Note: the PDK is modified. The flow below ran on ASAP7 with modified .lib files, in which the cells' delays, pin capacitances and power were randomly rescaled. The results are therefore not those of the original ASAP7. The other PDK files (.lef, .gds, wire RC) are unchanged.

## src/rtl/trigger_burst_scheduler.sv

```systemverilog
// rtl/trigger_burst_scheduler.sv - trigger source select, delay and burst sequencing for playback
// Optional feature macro: TRIG_AUTO_REARM_EN (end-of-burst returns to ARMED instead of IDLE).
module trigger_burst_scheduler #(
  parameter int CNT_W   = 16,
  parameter int BURST_W = 8
) (
  input  logic               Clock,
  input  logic               Reset,
  input  logic [1:0]         Src_Sel,
  input  logic               Man_Trig,
  input  logic               Ext_Trig,
  input  logic [CNT_W-1:0]   Timer_Period,
  input  logic [CNT_W-1:0]   Delay_Cnt,
  input  logic [BURST_W-1:0] Burst_Num,
  input  logic               Arm,
  input  logic               Abort,
  input  logic               Play_Done,
  output logic               Play_Start,
  output logic               Armed,
  output logic               Busy,
  output logic               Trig_Miss
);

  typedef enum logic [2:0] {
    S_IDLE,
    S_ARMED,
    S_DELAY,
    S_START,
    S_RUN
  } state_t;

  state_t             state;
  logic               man_q, man_h, ext_q, ext_h;
  logic [1:0]         src_l;
  logic [CNT_W-1:0]   dly_l, per_l, timer, dly_cnt, per_m1;
  logic [BURST_W-1:0] burst_l, burst_eff, remaining;
  logic               play_start_q, armed_q, busy_q, trig_miss_q;
  logic               man_evt, ext_evt, tmr_evt, evt;

  always_comb begin
    per_m1    = (per_l == '0) ? '0 : per_l - CNT_W'(1);
    burst_eff = (burst_l == '0) ? BURST_W'(1) : burst_l;
    man_evt   = man_q ^ man_h;
    ext_evt   = ext_q & ~ext_h;
    tmr_evt   = (state == S_ARMED) && (timer == per_m1);
    case (src_l)
      2'd0:    evt = man_evt;
      2'd1:    evt = ext_evt;
      2'd2:    evt = tmr_evt;
      default: evt = 1'b0;
    endcase
  end

  always_ff @(posedge Clock) begin
    if (Reset) begin
      state        <= S_IDLE;
      man_q        <= 1'b0;
      man_h        <= 1'b0;
      ext_q        <= 1'b0;
      ext_h        <= 1'b0;
      src_l        <= '0;
      dly_l        <= '0;
      per_l        <= '0;
      burst_l      <= '0;
      timer        <= '0;
      dly_cnt      <= '0;
      remaining    <= '0;
      play_start_q <= 1'b0;
      armed_q      <= 1'b0;
      busy_q       <= 1'b0;
      trig_miss_q  <= 1'b0;
    end else begin
      // History runs in every state so arming never sees a stale edge.
      man_q        <= Man_Trig;
      man_h        <= man_q;
      ext_q        <= Ext_Trig;
      ext_h        <= ext_q;
      play_start_q <= 1'b0;
      trig_miss_q  <= 1'b0;
      timer        <= '0;
      if (Abort) begin
        state     <= S_IDLE;
        armed_q   <= 1'b0;
        busy_q    <= 1'b0;
        dly_cnt   <= '0;
        remaining <= '0;
      end else begin
        trig_miss_q <= busy_q & evt;
        case (state)
          S_IDLE: begin
            if (Arm) begin
              src_l   <= Src_Sel;
              dly_l   <= Delay_Cnt;
              per_l   <= Timer_Period;
              burst_l <= Burst_Num;
              state   <= S_ARMED;
              armed_q <= 1'b1;
            end
          end
          S_ARMED: begin
            if (evt) begin
              armed_q   <= 1'b0;
              busy_q    <= 1'b1;
              remaining <= burst_eff;
              if (dly_l == '0) begin
                state        <= S_START;
                play_start_q <= 1'b1;
              end else begin
                state   <= S_DELAY;
                dly_cnt <= dly_l;
              end
            end else if (timer != '1) begin
              timer <= timer + CNT_W'(1);
            end
          end
          S_DELAY: begin
            if (dly_cnt <= CNT_W'(1)) begin
              dly_cnt      <= '0;
              state        <= S_START;
              play_start_q <= 1'b1;
            end else begin
              dly_cnt <= dly_cnt - CNT_W'(1);
            end
          end
          S_START: begin
            state <= S_RUN;
          end
          S_RUN: begin
            if (Play_Done) begin
              if (remaining <= BURST_W'(1)) begin
                remaining <= '0;
                busy_q    <= 1'b0;
`ifdef TRIG_AUTO_REARM_EN
                state     <= S_ARMED;
                armed_q   <= 1'b1;
`else
                state     <= S_IDLE;
`endif
              end else begin
                remaining    <= remaining - BURST_W'(1);
                state        <= S_START;
                play_start_q <= 1'b1;
              end
            end
          end
          default: begin
            state   <= S_IDLE;
            armed_q <= 1'b0;
            busy_q  <= 1'b0;
          end
        endcase
      end
    end
  end

  // Abort landing in the START cycle must still cancel that start.
  assign Play_Start = play_start_q & ~Abort;
  assign Armed      = armed_q;
  assign Busy       = busy_q;
  assign Trig_Miss  = trig_miss_q;

endmodule

```

## config.mk

```make
export PLATFORM = asap7
export DESIGN_NAME = trigger_burst_scheduler
export DESIGN_NICKNAME = d
export VERILOG_FILES = /design/src/rtl/trigger_burst_scheduler.sv
export SDC_FILE = /design/constraint.sdc
export NUM_CORES = 1
export LEC_CHECK = 0
export BUFFER_PORTS_ARGS = -buffer_cell BUFx2_ASAP7_75t_R
export CORE_ASPECT_RATIO = 0.5
export CORE_MARGIN = 2
export CORE_UTILIZATION = 45
export CORNER = WC
export DETAILED_ROUTE_END_ITERATION = 10
export GPL_ROUTABILITY_DRIVEN = 0
export PLACE_DENSITY = 0.67
export REMOVE_ABC_BUFFERS = 1
export SLEW_MARGIN = 30
export SYNTH_ARGS = -nofsm -noshare
export SYNTH_HDL_FRONTEND = slang
export SYNTH_SLANG_ARGS = --single-unit
export WC_NLDM_LIB_FILES = /design/modified/asap7sc7p5t_AO_RVT_SS_nldm_211120.lib /design/modified/asap7sc7p5t_INVBUF_RVT_SS_nldm_220122.lib /design/modified/asap7sc7p5t_OA_RVT_SS_nldm_211120.lib /design/modified/asap7sc7p5t_SIMPLE_RVT_SS_nldm_211120.lib /design/modified/asap7sc7p5t_SEQ_RVT_SS_nldm_220123.lib
```

## constraint.sdc

```tcl
# times in ps, capacitances in fF
create_clock -name Clock -period 700 [get_ports Clock]
set_clock_uncertainty 20 [all_clocks]
set_input_delay 70 -clock Clock [delete_from_list [all_inputs] [get_ports Clock]]
set_output_delay 70 -clock Clock [all_outputs]
set_load 3 [all_outputs]
```

## asap7_excerpts/config.mk

```make
# Excerpt of asap7/config.mk
# The design's config.mk overrides what is set with ?=.
export DONT_USE_CELLS          = *x1p*_ASAP7* *xp*_ASAP7*
export DONT_USE_CELLS          += SDF* ICG*
export IO_PLACER_H             ?= M4
export IO_PLACER_V             ?= M5
export PLACE_DENSITY ?= 0.60
export MIN_ROUTING_LAYER       ?= M2
export MIN_CLK_ROUTING_LAYER   ?= M4
export MAX_ROUTING_LAYER       ?= M7
```

## asap7_excerpts/tech.lef

```lef
# Excerpt of asap7/lef/asap7_tech_1x_201209.lef
LAYER M1
  TYPE ROUTING ;
  DIRECTION VERTICAL ;
  PITCH 0.036 ;
  WIDTH 0.018 ;
END M1
LAYER M2
  TYPE ROUTING ;
  DIRECTION HORIZONTAL ;
  WIDTH 0.018 ;
  PITCH 0.045 0.036 ;
END M2
LAYER M3
  TYPE ROUTING ;
  DIRECTION VERTICAL ;
  PITCH 0.036 ;
  WIDTH 0.018 ;
END M3
LAYER M4
  TYPE ROUTING ;
  DIRECTION HORIZONTAL ;
  PITCH 0.048 ;
  WIDTH 0.024 ;
END M4
LAYER M5
  TYPE ROUTING ;
  DIRECTION VERTICAL ;
  PITCH 0.048 ;
  WIDTH 0.024 ;
END M5
LAYER M6
  TYPE ROUTING ;
  DIRECTION HORIZONTAL ;
  PITCH 0.064 ;
  WIDTH 0.032 ;
END M6
LAYER M7
  TYPE ROUTING ;
  DIRECTION VERTICAL ;
  PITCH 0.064 ;
  WIDTH 0.032 ;
  TYPE ROUTING ;
  DIRECTION VERTICAL ;
END M7
# Excerpt of asap7/lef/asap7sc7p5t_28_R_1x_220121a.lef
SITE asap7sc7p5t
  CLASS CORE ;
  SIZE 0.054 BY 0.270 ;
END asap7sc7p5t
```

## asap7_excerpts/setRC.tcl

```tcl
# Excerpt of asap7/setRC.tcl
# Resistance in kohm and capacitance in fF, per um of wire. Final timing uses extracted values instead.
set_layer_rc -layer M2 -resistance 4.62311E-02 -capacitance 1.84542E-01
set_layer_rc -layer M3 -resistance 3.63251E-02 -capacitance 1.53955E-01
set_layer_rc -layer M4 -resistance 2.03083E-02 -capacitance 1.89434E-01
set_layer_rc -layer M5 -resistance 1.93005E-02 -capacitance 1.71593E-01
set_layer_rc -layer M6 -resistance 1.18619E-02 -capacitance 1.76146E-01
set_layer_rc -layer M7 -resistance 1.25311E-02 -capacitance 1.47030E-01
set_wire_rc -signal -resistance 3.23151E-02 -capacitance 1.73323E-01
set_wire_rc -clock -resistance 5.13971E-02 -capacitance 1.44549E-01
```

## asap7_excerpts/modified/cells.lib

```liberty
/* modified .lib: these are not the original PDK's values */
/* An excerpt, not the whole library; the values are the modified ones that the flow read. Cells:
   for some kinds of gate, the type with the most instances after synthesis (run 1). It also covers
   part of the worst setup path after layout (run 1). Some of that path's arcs have their delay
   table, with only the index points near the path's slews and loads. Of an arc's conditions, only
   those that set its delay on the path are kept. Further tables are examples, with their first few
   index points only. All files have the units and conditions of the first. Other cells, attributes
   and tables are omitted. */
/* /design/modified/asap7sc7p5t_AO_RVT_SS_nldm_211120.lib (modified) */
library (asap7sc7p5t_AO_RVT_SS_nldm_211120) {
  delay_model : table_lookup;
  capacitive_load_unit (1,ff);
  leakage_power_unit : "1pW";
  time_unit : "1ps";
  voltage_unit : "1V";
  nom_voltage : 0.63;
  lu_table_template (delay_template_7x7_x1) {
    variable_1 : input_net_transition;
    variable_2 : total_output_net_capacitance;
  }
  cell (AO21x1_ASAP7_75t_R) {
    area : 0.08748;
    leakage_power () {
      value : 1244.54;
    }
    pin (Y) {
      direction : output;
      function : "(A1 * A2) + (B)";
      max_capacitance : 46.08;
    }
    pin (A1) {
      direction : input;
      capacitance : 0.674003;
    }
    pin (A2) {
      direction : input;
      capacitance : 0.69201;
    }
    pin (B) {
      direction : input;
      capacitance : 0.693175;
    }
  }
  cell (AO221x2_ASAP7_75t_R) {
    area : 0.16038;
    pin (Y) {
      direction : output;
      function : "(A1 * A2) + (B1 * B2) + (C)";
      max_capacitance : 92.16;
      timing () {
        related_pin : "C";
        timing_sense : positive_unate;
        timing_type : combinational;
        when : "(A1 * !A2 * B1 * !B2)";
        cell_fall (delay_template_7x7_x1) {
          index_1 ("40, 80, 160");
          index_2 ("1.44, 2.88");
          values ( \
            "74.682, 82.3701", \
            "85.0117, 92.7819", \
            "100.822, 109.009" \
          );
        }
      }
    }
    pin (A1) {
      direction : input;
      capacitance : 0.571799;
    }
    pin (A2) {
      direction : input;
      capacitance : 0.529988;
    }
    pin (B1) {
      direction : input;
      capacitance : 0.63347;
    }
    pin (B2) {
      direction : input;
      capacitance : 0.59027;
    }
    pin (C) {
      direction : input;
      capacitance : 0.586634;
    }
  }
}
/* /design/modified/asap7sc7p5t_INVBUF_RVT_SS_nldm_220122.lib (modified) */
library (asap7sc7p5t_INVBUF_RVT_SS_nldm_211120) {
  lu_table_template (delay_template_7x7_x1) {
    variable_1 : input_net_transition;
    variable_2 : total_output_net_capacitance;
  }
  cell (BUFx2_ASAP7_75t_R) {
    area : 0.0729;
    leakage_power () {
      value : 1263.55;
    }
    pin (Y) {
      direction : output;
      function : "A";
      max_capacitance : 92.16;
    }
    pin (A) {
      direction : input;
      capacitance : 0.5065;
    }
  }
  cell (BUFx3_ASAP7_75t_R) {
    area : 0.08748;
    pin (Y) {
      direction : output;
      function : "A";
      max_capacitance : 92.16;
      timing () {
        related_pin : "A";
        timing_sense : positive_unate;
        timing_type : combinational;
        cell_rise (delay_template_7x7_x1) {
          index_1 ("20, 40");
          index_2 ("5.76, 11.52, 23.04");
          values ( \
            "38.6991, 51.7271, 77.2828", \
            "45.619, 58.6378, 84.2278" \
          );
        }
      }
    }
    pin (A) {
      direction : input;
      capacitance : 0.587707;
    }
  }
  cell (INVx1_ASAP7_75t_R) {
    area : 0.04374;
    leakage_power () {
      value : 714.23;
    }
    pin (Y) {
      direction : output;
      function : "!A";
      max_capacitance : 46.08;
      timing () {
        related_pin : "A";
        timing_sense : negative_unate;
        timing_type : combinational;
        cell_rise (delay_template_7x7_x1) {
          index_1 ("5, 10");
          index_2 ("0.72, 1.44, 2.88");
          values ( \
            "8.14754, 11.9911, 19.5805", \
            "9.59851, 13.4686, 21.0667" \
          );
        }
      }
    }
    pin (A) {
      direction : input;
      capacitance : 0.688732;
    }
  }
}
/* /design/modified/asap7sc7p5t_OA_RVT_SS_nldm_211120.lib (modified) */
library (asap7sc7p5t_OA_RVT_SS_nldm_211120) {
  lu_table_template (delay_template_7x7_x1) {
    variable_1 : input_net_transition;
    variable_2 : total_output_net_capacitance;
  }
  power_lut_template (power_template_7x7_x1) {
    variable_1 : input_transition_time;
    variable_2 : total_output_net_capacitance;
  }
  cell (OA211x2_ASAP7_75t_R) {
    area : 0.11664;
    leakage_power () {
      value : 1167.25;
    }
    pin (Y) {
      direction : output;
      function : "(A1 * B * C) + (A2 * B * C)";
      max_capacitance : 92.16;
      timing () {
        related_pin : "B";
        timing_sense : positive_unate;
        timing_type : combinational;
        when : "(A1 * A2 * C)";
        cell_fall (delay_template_7x7_x1) {
          index_1 ("10, 20, 40");
          index_2 ("1.44, 2.88, 5.76");
          values ( \
            "56.5437, 63.018, 73.1915", \
            "59.8744, 66.346, 76.5036", \
            "67.1797, 73.647, 83.8537" \
          );
        }
      }
      internal_power () {
        related_pin : "C";
        when : "(!A1 * A2 * B)";
        rise_power (power_template_7x7_x1) {
          index_1 ("5, 10");
          index_2 ("1.44, 2.88");
          values ( \
            "0.232168, 0.238253", \
            "0.231077, 0.237179" \
          );
        }
      }
    }
    pin (A1) {
      direction : input;
      capacitance : 0.656151;
    }
    pin (A2) {
      direction : input;
      capacitance : 0.698034;
    }
    pin (B) {
      direction : input;
      capacitance : 0.529166;
    }
    pin (C) {
      direction : input;
      capacitance : 0.543976;
    }
  }
}
/* /design/modified/asap7sc7p5t_SIMPLE_RVT_SS_nldm_211120.lib (modified) */
library (asap7sc7p5t_SIMPLE_RVT_SS_nldm_211120) {
  lu_table_template (delay_template_7x7_x1) {
    variable_1 : input_net_transition;
    variable_2 : total_output_net_capacitance;
  }
  power_lut_template (power_template_7x7_x1) {
    variable_1 : input_transition_time;
    variable_2 : total_output_net_capacitance;
  }
  cell (AND2x4_ASAP7_75t_R) {
    area : 0.1458;
    pin (Y) {
      direction : output;
      function : "(A * B)";
      max_capacitance : 184.32;
      timing () {
        related_pin : "A";
        timing_sense : positive_unate;
        timing_type : combinational;
        cell_fall (delay_template_7x7_x1) {
          index_1 ("10, 20, 40");
          index_2 ("11.52, 23.04");
          values ( \
            "32.586, 43.627", \
            "35.2791, 46.3288", \
            "40.8169, 51.8856" \
          );
        }
      }
    }
    pin (A) {
      direction : input;
      capacitance : 1.07668;
    }
    pin (B) {
      direction : input;
      capacitance : 1.03381;
    }
  }
  cell (AND3x1_ASAP7_75t_R) {
    area : 0.08748;
    leakage_power () {
      value : 829.29;
    }
    pin (Y) {
      direction : output;
      function : "(A * B * C)";
      max_capacitance : 46.08;
    }
    pin (A) {
      direction : input;
      capacitance : 0.619995;
    }
    pin (B) {
      direction : input;
      capacitance : 0.57758;
    }
    pin (C) {
      direction : input;
      capacitance : 0.576688;
    }
  }
  cell (NAND2x1_ASAP7_75t_R) {
    area : 0.08748;
    leakage_power () {
      value : 499.751;
    }
    pin (Y) {
      direction : output;
      function : "(!A) + (!B)";
      max_capacitance : 46.08;
      timing () {
        related_pin : "A";
        timing_sense : negative_unate;
        timing_type : combinational;
        cell_rise (delay_template_7x7_x1) {
          index_1 ("5, 10, 20");
          index_2 ("0.72, 1.44");
          values ( \
            "11.1712, 14.7134", \
            "12.3983, 15.9709", \
            "15.0384, 18.5894" \
          );
        }
      }
      internal_power () {
        related_pin : "B";
        rise_power (power_template_7x7_x1) {
          index_1 ("5, 10, 20");
          index_2 ("0.72, 1.44");
          values ( \
            "0.182704, 0.188419", \
            "0.1752, 0.182356", \
            "0.169374, 0.173233" \
          );
        }
      }
    }
    pin (A) {
      direction : input;
      capacitance : 1.30411;
    }
    pin (B) {
      direction : input;
      capacitance : 1.30347;
    }
  }
  cell (NOR2x1_ASAP7_75t_R) {
    area : 0.08748;
    leakage_power () {
      value : 743.892;
    }
    pin (Y) {
      direction : output;
      function : "(!A * !B)";
      max_capacitance : 46.08;
    }
    pin (A) {
      direction : input;
      capacitance : 1.41031;
    }
    pin (B) {
      direction : input;
      capacitance : 1.43348;
    }
  }
  cell (NOR3x1_ASAP7_75t_R) {
    area : 0.16038;
    pin (Y) {
      direction : output;
      function : "(!A * !B * !C)";
      max_capacitance : 46.08;
      timing () {
        related_pin : "C";
        timing_sense : negative_unate;
        timing_type : combinational;
        cell_fall (delay_template_7x7_x1) {
          index_1 ("10, 20, 40");
          index_2 ("0.72, 1.44");
          values ( \
            "17.765, 21.6092", \
            "21.3386, 25.1877", \
            "28.8601, 32.9151" \
          );
        }
      }
    }
    pin (A) {
      direction : input;
      capacitance : 1.85498;
    }
    pin (B) {
      direction : input;
      capacitance : 1.79812;
    }
    pin (C) {
      direction : input;
      capacitance : 1.73045;
    }
  }
  cell (OR3x1_ASAP7_75t_R) {
    area : 0.08748;
    leakage_power () {
      value : 817.183;
    }
    pin (Y) {
      direction : output;
      function : "(A) + (B) + (C)";
      max_capacitance : 46.08;
    }
    pin (A) {
      direction : input;
      capacitance : 0.752375;
    }
    pin (B) {
      direction : input;
      capacitance : 0.699937;
    }
    pin (C) {
      direction : input;
      capacitance : 0.700651;
    }
  }
  cell (OR5x2_ASAP7_75t_R) {
    area : 0.13122;
    pin (Y) {
      direction : output;
      function : "(A) + (B) + (C) + (D) + (E)";
      max_capacitance : 92.16;
      timing () {
        related_pin : "D";
        timing_sense : positive_unate;
        timing_type : combinational;
        cell_fall (delay_template_7x7_x1) {
          index_1 ("20, 40");
          index_2 ("1.44, 2.88, 5.76");
          values ( \
            "73.6107, 80.356, 90.8236", \
            "76.3349, 83.0971, 93.551" \
          );
        }
      }
    }
    pin (A) {
      direction : input;
      capacitance : 0.660858;
    }
    pin (B) {
      direction : input;
      capacitance : 0.59194;
    }
    pin (C) {
      direction : input;
      capacitance : 0.589677;
    }
    pin (D) {
      direction : input;
      capacitance : 0.592888;
    }
    pin (E) {
      direction : input;
      capacitance : 0.644614;
    }
  }
  cell (XNOR2x2_ASAP7_75t_R) {
    area : 0.16038;
    leakage_power () {
      value : 2263.17;
    }
    pin (Y) {
      direction : output;
      function : "(A * B) + (!A * !B)";
      max_capacitance : 92.16;
      timing () {
        related_pin : "A";
        timing_sense : positive_unate;
        timing_type : combinational;
        when : "B";
        cell_rise (delay_template_7x7_x1) {
          index_1 ("5, 10, 20");
          index_2 ("1.44, 2.88");
          values ( \
            "26.4252, 31.302", \
            "27.5219, 32.4004", \
            "29.6833, 34.5529" \
          );
        }
      }
    }
    pin (A) {
      direction : input;
      capacitance : 1.0285;
    }
    pin (B) {
      direction : input;
      capacitance : 0.979022;
    }
  }
}
/* /design/modified/asap7sc7p5t_SEQ_RVT_SS_nldm_220123.lib (modified) */
library (asap7sc7p5t_SEQ_RVT_SS_nldm_220123) {
  lu_table_template (delay_template_7x7) {
    variable_1 : input_net_transition;
    variable_2 : total_output_net_capacitance;
  }
  power_lut_template (passive_power_template_7x1) {
    variable_1 : input_transition_time;
  }
  cell (DFFHQNx1_ASAP7_75t_R) {
    area : 0.2916;
    leakage_power () {
      value : 3085.28;
    }
    pin (QN) {
      direction : output;
      function : "IQN";
      max_capacitance : 46.08;
      timing () {
        related_pin : "CLK";
        timing_sense : non_unate;
        timing_type : rising_edge;
        cell_rise (delay_template_7x7) {
          index_1 ("40, 80");
          index_2 ("0.72, 1.44, 2.88");
          values ( \
            "93.3564, 102.131, 116.521", \
            "105.236, 114.045, 128.439" \
          );
        }
      }
    }
    pin (CLK) {
      direction : input;
      capacitance : 0.656558;
      internal_power () {
        when : "(!D * !QN)";
        fall_power (passive_power_template_7x1) {
          index_1 ("5, 10");
          values ( \
            "0.740135, 0.736686" \
          );
        }
      }
    }
    pin (D) {
      direction : input;
      capacitance : 0.771347;
    }
    ff (IQN,IQNN) {
      clocked_on : "CLK";
      next_state : "!D";
    }
  }
}
```

Results with the modified .lib:
The excerpt's cells in the synthesized netlist (run 1):

Cells by type
* DFFHQNx1: number 93, area 27.119 µm²
* NAND2x1: number 74, area 6.474 µm²
* OA211x2: number 61, area 7.115 µm²
* INVx1: number 46, area 2.012 µm²
* AND3x1: number 40, area 3.499 µm²
* BUFx2: number 34, area 2.479 µm²
* OR3x1: number 20, area 1.750 µm²
* XNOR2x2: number 19, area 3.047 µm²
* NOR2x1: number 16, area 1.400 µm²
* AO21x1: number 15, area 1.312 µm²
* BUFx3: number 7, area 0.612 µm²
* AO221x2: number 6, area 0.962 µm²
* NOR3x1: number 2, area 0.321 µm²
* AND2x4: number 1, area 0.146 µm²
* OR5x2: number 1, area 0.131 µm²
* other types (33): number 166, area 20.995 µm²
* all cells: number 601, area 79.374 µm²

Worst setup path after layout (run 1), arc by arc:

With extracted wires. A load is pins plus wire; the timer also models wire resistance, so a delay can differ from the table's value at that load.

* path kind: register to register
* launch clock arrival: 104.3 ps

Arcs
* DFFHQNx1: timing arc CLK to QN, edge in and out rise to rise, input wire delay 0.0 ps, input slew 51.6 ps, load capacitance 1.79 fF, cell delay 109.0 ps, arrival at the output 213.3 ps
* AND5x2: timing arc E to Y, edge in and out rise to rise, input wire delay 0.2 ps, input slew 50.6 ps, load capacitance 4.25 fF, cell delay 58.7 ps, arrival at the output 272.2 ps
* BUFx3: timing arc A to Y, edge in and out rise to rise, input wire delay 0.5 ps, input slew 34.5 ps, load capacitance 8.24 fF, cell delay 49.0 ps, arrival at the output 321.6 ps
* AND4x2: timing arc A to Y, edge in and out rise to rise, input wire delay 0.5 ps, input slew 48.0 ps, load capacitance 2.71 fF, cell delay 50.1 ps, arrival at the output 372.2 ps
* NOR3x1: timing arc C to Y, edge in and out rise to fall, input wire delay 0.3 ps, input slew 27.3 ps, load capacitance 0.74 fF, cell delay 24.2 ps, arrival at the output 396.7 ps
* OR4x1: timing arc B to Y, edge in and out fall to fall, input wire delay 0.1 ps, input slew 24.8 ps, load capacitance 0.70 fF, cell delay 47.3 ps, arrival at the output 444.0 ps
* OR5x1: timing arc D to Y, edge in and out fall to fall, input wire delay 0.1 ps, input slew 18.0 ps, load capacitance 2.10 fF, cell delay 69.9 ps, arrival at the output 514.0 ps
* OR5x2: timing arc D to Y, edge in and out fall to fall, input wire delay 0.4 ps, input slew 34.9 ps, load capacitance 2.42 fF, cell delay 80.2 ps, arrival at the output 594.6 ps
* AND2x4: timing arc A to Y, edge in and out fall to fall, input wire delay 0.2 ps, input slew 31.8 ps, load capacitance 17.32 fF, cell delay 42.7 ps, arrival at the output 637.4 ps
* AO221x2: timing arc C to Y, edge in and out fall to fall, input wire delay 3.6 ps, input slew 42.7 ps, load capacitance 0.70 fF, cell delay 71.4 ps, arrival at the output 712.4 ps
* OA211x2: timing arc B to Y, edge in and out fall to fall, input wire delay 0.1 ps, input slew 25.0 ps, load capacitance 1.02 fF, cell delay 59.8 ps, arrival at the output 772.3 ps

* arrival time: 772.3 ps
* data required time: 782.8 ps
* slack: 10.5 ps

Results with the modified .lib:
==> results of run 1 <==
## placed cells by master, fill, tap and decap left out, types with 2 or more instances in the layout
cell type	n
AND2x2	19
AOI21x1	6
OR4x2	3
XNOR2x2	19
NAND3x1	6
AO21x1	15
INVx1	46
XOR2x2	15
AOI211x1	6
OR4x1	5
AO221x2	6
INVx2	3
AND4x1	16
OAI22x1	10
NOR3x1	2
OA222x2	2
OA211x2	61
BUFx16f	2
OR2x2	8
INVx5	2
AND3x1	40
DFFHQNx1	93
BUFx2	132
BUFx4	9
AO221x1	4
OAI21x1	9
NAND2x1	74
BUFx3	4
AND4x2	8
AO32x1	5
OA21x2	12
NOR2x1	16
OR5x1	2
AND5x1	6
OR3x1	20
## area by class of cell
class,count,area (sq um),area share
clock buffer,9,0.919,0.0104
timing repair buffer,139,10.7,0.122
multi-input combinational,407,44.9,0.510
tap,68,1.98,0.0225
inverter,46,2.03,0.0230
sequential,93,27.1,0.308
clock inverter,6,0.452,0.00513
## per-stage QoR
stage | hold slack, ps | power (mW) | setup TNS [ps] | instance area (sq um) | cells
2_1_floorplan | 42.3 | 0.302 | -9521 | 74.1 | 546
3_3_place_gp | 73.9 | 0.317 | 0 | 82.7 | 703
3_5_place_dp | 75.7 | 0.317 | 0 | 82.7 | 703
4_1_cts | 6.79 | 0.405 | 0 | 87.5 | 766
5_1_grt | 2.75 | 0.414 | 0 | 88.2 | 768
6_report | 8.79 | 0.406 | 0 | 88.2 | 768
## cell families after synthesis
logic type             count (synthesis)  synth area share
flip-flops                            93             0.342
AO/OA/AOI/OAI                        143             0.221
AND/OR/NAND/NOR                      230             0.276
XOR/XNOR                              34            0.0687
buffers and inverters                101            0.0922
## power groups by stage
stage	logic (mW)	registers [mW]	clock network (mW)
2_1_floorplan	0.0737	0.228	0
3_3_place_gp	0.0903	0.227	0
3_5_place_dp	0.0907	0.227	0
4_1_cts	0.0964	0.218	0.0907
5_1_grt	0.101	0.218	0.0943
6_report	0.0979	0.218	0.0897
## path summary, 6_finish.rpt
path / from / to / cells past startpoint
worst max register to register: per_l[4]$_SDFFE_PP0P_ / dly_cnt[7]$_SDFFE_PP0P_ / 10
worst min-delay path: Ext_Trig / ext_q$_SDFF_PP0_ / 4
worst max-delay path: per_l[4]$_SDFFE_PP0P_ / dly_cnt[7]$_SDFFE_PP0P_ / 10
worst min register to register: Busy$_SDFFE_PP0P_ / Trig_Miss$_SDFF_PP0_ / 2
## per-layer routing
metal / vias to the layer above / track usage / wire length [um]
M7: - / 0 / 0
M5: 2 / 0.0190 / 66
M2: 3065 / 0.143 / 657
M4: 56 / 0.0164 / 96
M6: 0 / 0 / 0
M1: 2322 / - / -
M3: 257 / 0.116 / 709
## tightest hold or removal path: stages
cell,delay (ps)
BUFx2,24
BUFx2,27
BUFx2,27
AND2x2,21
## sequential cells by signal, indices dropped and copies added (netlist names)
register      cells
Armed             1
Busy              1
Trig_Miss         1
burst_l           8
dly_cnt          16
dly_l            16
ext_h             1
ext_q             1
man_h             1
man_q             1
per_l            16
play_start_q      1
remaining         8
src_l             2
state             3
timer            16
## what timing repair did
item | 4_1_cts | 5_1_grt
hold buffers | 48 | 0
hold endpoints to repair | 46 | 0
endpoints found under the setup margin | 0 | 0
==> results by group, run 1 <==
Status
  – Status: finished, final reports clean

Yosys
  – Top cells by count, synth: DFFHQNx1, NAND2x1, OA211x2
  – Synthesized area per cell: 0.132 sq um
  – Async S/R FF share, synth: 0
  – Synth top area share: 0.342
  – Post-synthesis register bit count: 93
  – Leading area contributor after synthesis: DFFHQNx1
  – Seq/Total Area, Yosys: 0.342
  – Prevailing post-synth register cell: DFFHQNx1
  – Synth Warn #: 1
  – Synth Cell Area: 79.4 sq um
  – Count leader, synth: DFFHQNx1
  – Ranking of synthesized cells by area: DFFHQNx1, OA211x2, NAND2x1, AND3x1, XNOR2x2
  – Post-Synthesis Cells: 601
  – Post-synth cell types: 48

STA
  – RSZ-0062 raised after global routing: false
  – Final min period: 690 ps
  – Final-report hold violation count: 0
  – Final Max Tran Viols: 0
  – Max_slew headroom: 0.349
  – Final setup vio count: 0
  – Worst slew pin tran: 208 ps
  – Worst Slack Setup Final: 10.5 ps
  – Fmax: 1450 MHz
  – Final Cycle Share: 0.985

Hold path
  – Worst min-delay path category: in -> reg

Final layout
  – Area growth syn-to-layout: 11.1%
  – Post-layout util: 0.514
  – Final nets: 745
  – N_diodes: 0
  – Share of cells above drive strength 1: 0.453
  – Filler cells: 913

Floorplanning
  – Die H: 13.4 um
  – Row cnt: 34
  – Starting Density: 0.463
  – Die X: 22.8 um
  – Placeable Area: 172 sq um
  – IO Count: 53
  – Die area: 305 sq um

Route
  – Avg Vias per Cell: 7.42
  – DR vias: 5702
  – Final ANT Viol Nets: 0
  – WL/cell: 1.99 um
  – DRC viols: 0
  – 1st-iter DRT viols: 145
  – First drt pass iteration count: 4
  – Final wirelength: 1530 um

Run
  – Max cap viols: 0

Power
  – Internal cell power: 0.305 mW
  – Worst vdd ir: 1.45 mV
  – Power Density: 4600 mW/mm^2
  – Sequential power share: 0.537
  – Psw: 0.100 mW
  – Comb power frac: 0.241
  – Leakage: 791 nW
  – Net Sw Frac: 0.247
  – Clk pwr share: 0.221

Global routing
  – Largest net degree at the start of global routing: 53
  – Overall Global Routing Usage: 0.0607
  – Number of global-route vias before repair: 5279
  – First-pass GRT wire length: 2480 um
  – Congestion Overflow GR: 0

Setup path
  – WP data arrival: 772 ps
  – Crit-path cells: AND5x2, BUFx3, AND4x2, NOR3x1, OR4x1, OR5x1, OR5x2, AND2x4, AO221x2, OA211x2
  – Critical Path RT: 783 ps
  – Critical-path top delay cell: DFFHQNx1
  – Critical path fanouts, max: 18
  – R2R setup slack: 10 ps
  – CP bufs+invs: 1
  – Startpoint class of the critical path: flip-flop
  – Worst Setup Path Type: reg -> reg
  – CP peak stage delay: 109 ps
  – Crit end category: flip-flop
  – Gate family responsible for the most delay along the worst path: simple AND/OR/NAND/NOR gates

Clock network
  – Post-CTS resize count: 0
  – Htree depth: 3
  – Post-CTS setup buffer count: 0
  – Clock sink total: 93
  – Clk buf depth: 2
  – Worst-path clk slew: 53 ps
  – CTS buffer count: 9
  – Root Driver: BUFx4
  – Clock latency on the worst-skew pair: 107 ps
  – CTS tree: done

Place
  – Port Buffers: 52
  – Post-DP HPWL: 1120 um
  – Post-place setup slack: 21.7 ps
Note: power is estimated with default switching activity, not from simulation.
==> inputs of run 2 (changes only) <==
--- a/config.mk
+++ b/config.mk
@@ -12,7 +12,7 @@
 export CORNER = WC
 export DETAILED_ROUTE_END_ITERATION = 10
 export GPL_ROUTABILITY_DRIVEN = 0
-export PLACE_DENSITY = 0.67
+export PLACE_DENSITY = 0.77
 export REMOVE_ABC_BUFFERS = 1
 export SLEW_MARGIN = 30
 export SYNTH_ARGS = -nofsm -noshare
Results with the modified .lib:
==> run 2 against run 1 <==
Critical path depth did not move. Critical endpoint is now dly_cnt[13]$_SDFFE_PP0P_. Combinational power fell by 0.5%. Final cell count decreased by 0.13%. Global-route usage decreased by 0.23 points. Core utilization is essentially flat. Largest power group unchanged.
==> results by group, run 2 (synthesis gave the netlist of run 1 again) <==
Status
  – Status: finished, final reports clean

Clock network
  – CTS buffer count: 9 (unchanged)
  – Root Driver: BUFx4
  – Worst-path clk slew: 53 ps (about the same)
  – CTS tree: done
  – Clock sink total: 93 (unchanged)
  – Clock latency on the worst-skew pair: 105 ps (-2 ps)
  – Clk buf depth: 2 (unchanged)
  – Post-CTS setup buffer count: 0 (unchanged)
  – Htree depth: 3 (unchanged)

Setup path
  – WP data arrival: 766 ps (-6 ps)
  – Critical-path top delay cell: DFFHQNx1
  – Critical Path RT: 783 ps (about the same)
  – WP depth: 10 (unchanged)
  – RR Startpoint: per_l[2]$_SDFFE_PP0P_
  – R2R setup slack: 17 ps (+6 ps)
  – Critical path fanouts, max: 14 (-4)
  – Reg2Reg Depth: 10 (unchanged)
  – Startpoint class of the critical path: flip-flop
  – CP bufs+invs: 1 (unchanged)
  – FF-to-FF End: dly_cnt[13]$_SDFFE_PP0P_
  – Crit-path cells: AND5x2, BUFx4f, AND4x2, NOR3x1, OR4x1, OR5x1, OR5x2, NAND2x1, OAI21x1, AO32x1
  – Gate family responsible for the most delay along the worst path: simple AND/OR/NAND/NOR gates
  – CP peak stage delay: 110 ps (about the same)
  – Worst Setup Path Type: reg -> reg
  – Crit end category: flip-flop

STA
  – Final setup vio count: 0 (unchanged)
  – Final Max Tran Viols: 0 (unchanged)
  – Fmax: 1460 MHz (+0.92%)
  – Final-report hold violation count: 0 (unchanged)
  – Worst slew pin tran: 191 ps (-17.0 ps)
  – Hold_ws: 7.01 ps (-1.78 ps)
  – RSZ-0062 raised after global routing: false
  – Final min period: 683 ps (-6.27 ps)
  – Max_slew headroom: 0.402 (+0.0531)
  – Final Cycle Share: 0.976 (-0.00895)

Route
  – First drt pass iteration count: 4 (unchanged)
  – DRC viols: 0 (unchanged)
  – Final wirelength: 1450 um (-5.2%)
  – Avg Vias per Cell: 7.40 (-0.27%)
  – WL/cell: 1.89 um (-5.0%)
  – 1st-iter DRT viols: 209 (+44%)
  – DR vias: 5679 (-0.40%)
  – Final ANT Viol Nets: 0 (unchanged)

Final layout
  – Most common cell after layout, fill and taps aside: BUFx2
  – N_diodes: 0 (unchanged)
  – Most frequent cells in the layout: BUFx2, DFFHQNx1, NAND2x1, OA211x2, INVx1
  – Post-layout util: 0.514 (about the same)
  – Area growth syn-to-layout: 11.0% (about the same)
  – Share of cells above drive strength 1: 0.452 (-0.000783)
  – Final nets: 743 (-0.27%)

Global routing
  – Largest net degree at the start of global routing: 45 (-15%)
  – First-pass GRT wire length: 2400 um (-3.2%)
  – Overall Global Routing Usage: 0.0584 (-0.00229)
  – Number of global-route vias before repair: 5220 (-1.1%)
  – Congestion Overflow GR: 0 (unchanged)

Floorplanning
  – Die H: 13.4 um (unchanged)
  – Starting Density: 0.463 (unchanged)
  – Die X: 22.8 um (unchanged)
  – Die area: 305 sq um (unchanged)
  – IO Count: 53 (unchanged)
  – Row cnt: 34 (unchanged)
  – Placeable Area: 172 sq um (unchanged)

Run
  – Max cap viols: 0 (unchanged)

Hold path
  – Hold path start: Abort
  – Hold Path Stages: 3 (-1)
  – Worst min-delay path category: in -> reg
  – Worst Hold Path EP: Trig_Miss$_SDFF_PP0_

Place
  – Port Buffers: 52 (unchanged)
  – Post-DP HPWL: 1060 um (-5.1%)

Power
  – Power Density: 4630 mW/mm^2 (+0.65%)
  – Worst vdd ir: 1.30 mV (-10%)
  – Leakage: 790 nW (about the same)
==> run 2: routing by layer <==
layer	wire, um	up-vias	part of all wire	global-route usage
M7	0	-	0	0
M6	0	0	0	0
M5	63	0	0.043	0.0181
M4	89	59	0.061	0.0156
M3	707	234	0.49	0.115
M2	592	3067	0.41	0.134
M1	-	2319	-	-
==> run 2: worst reg2reg max path: stages (launching register included) <==
cell	delay (ps)
DFFHQNx1	110
AND5x2	57
BUFx4f	47
AND4x2	50
NOR3x1	25
OR4x1	47
OR5x1	68
OR5x2	80
NAND2x1	75
OAI21x1	38
AO32x1	65
==> run 2: power breakdown <==
group          total, mW  switching, mW  leakage (nW)  internal [mW]
Clock             0.0927         0.0565          19.6         0.0363
Sequential         0.218        0.00523           240          0.212
Combinational     0.0974         0.0400           531         0.0568
==> run 2: how the worst max path moves through the flow <==
stage | from | endpoint | slack (ps)
floorplan | state[2]$_SDFFE_PP0P_ | burst_l[0]$_SDFFE_PP0P_ | -200
global placement | per_l[3]$_SDFFE_PP0P_ | dly_cnt[7]$_SDFFE_PP0P_ | 26
detailed placement | per_l[3]$_SDFFE_PP0P_ | dly_cnt[13]$_SDFFE_PP0P_ | 21
CTS | per_l[3]$_SDFFE_PP0P_ | dly_cnt[7]$_SDFFE_PP0P_ | 13
global route | per_l[1]$_SDFFE_PP0P_ | dly_cnt[13]$_SDFFE_PP0P_ | 3
finish | per_l[2]$_SDFFE_PP0P_ | dly_cnt[13]$_SDFFE_PP0P_ | 17
==> run 2: area by class of cell <==
class,instances,area [sq um]
inverter,46,2.03
clock buffer,9,0.919
fill,821,83.4
sequential,93,27.1
timing repair buffer,137,10.5
multi-input combinational,407,44.9
tap,68,1.98
clock inverter,7,0.598
==> run 2: metrics by stage <==
stage / total power, mW / setup TNS (ps) / cells / setup slack (ps) / cell area, sq um
after global placement: 0.316 / 0 / 701 / 26.1 / 82.6
after CTS: 0.408 / 0 / 765 / 12.8 / 87.7
after floorplan: 0.302 / -9521 / 546 / -200 / 74.1
after global routing: 0.417 / 0 / 767 / 2.81 / 88.1
final: 0.408 / 0 / 767 / 16.8 / 88.1
after detailed placement: 0.317 / 0 / 701 / 20.8 / 82.6
==> run 2: repair_timing <==
item	4_1_cts	5_1_grt
hold buffers	48	0
resized for setup	0	3
endpoints found under the setup margin	0	11
endpoints found under the hold margin	46	0
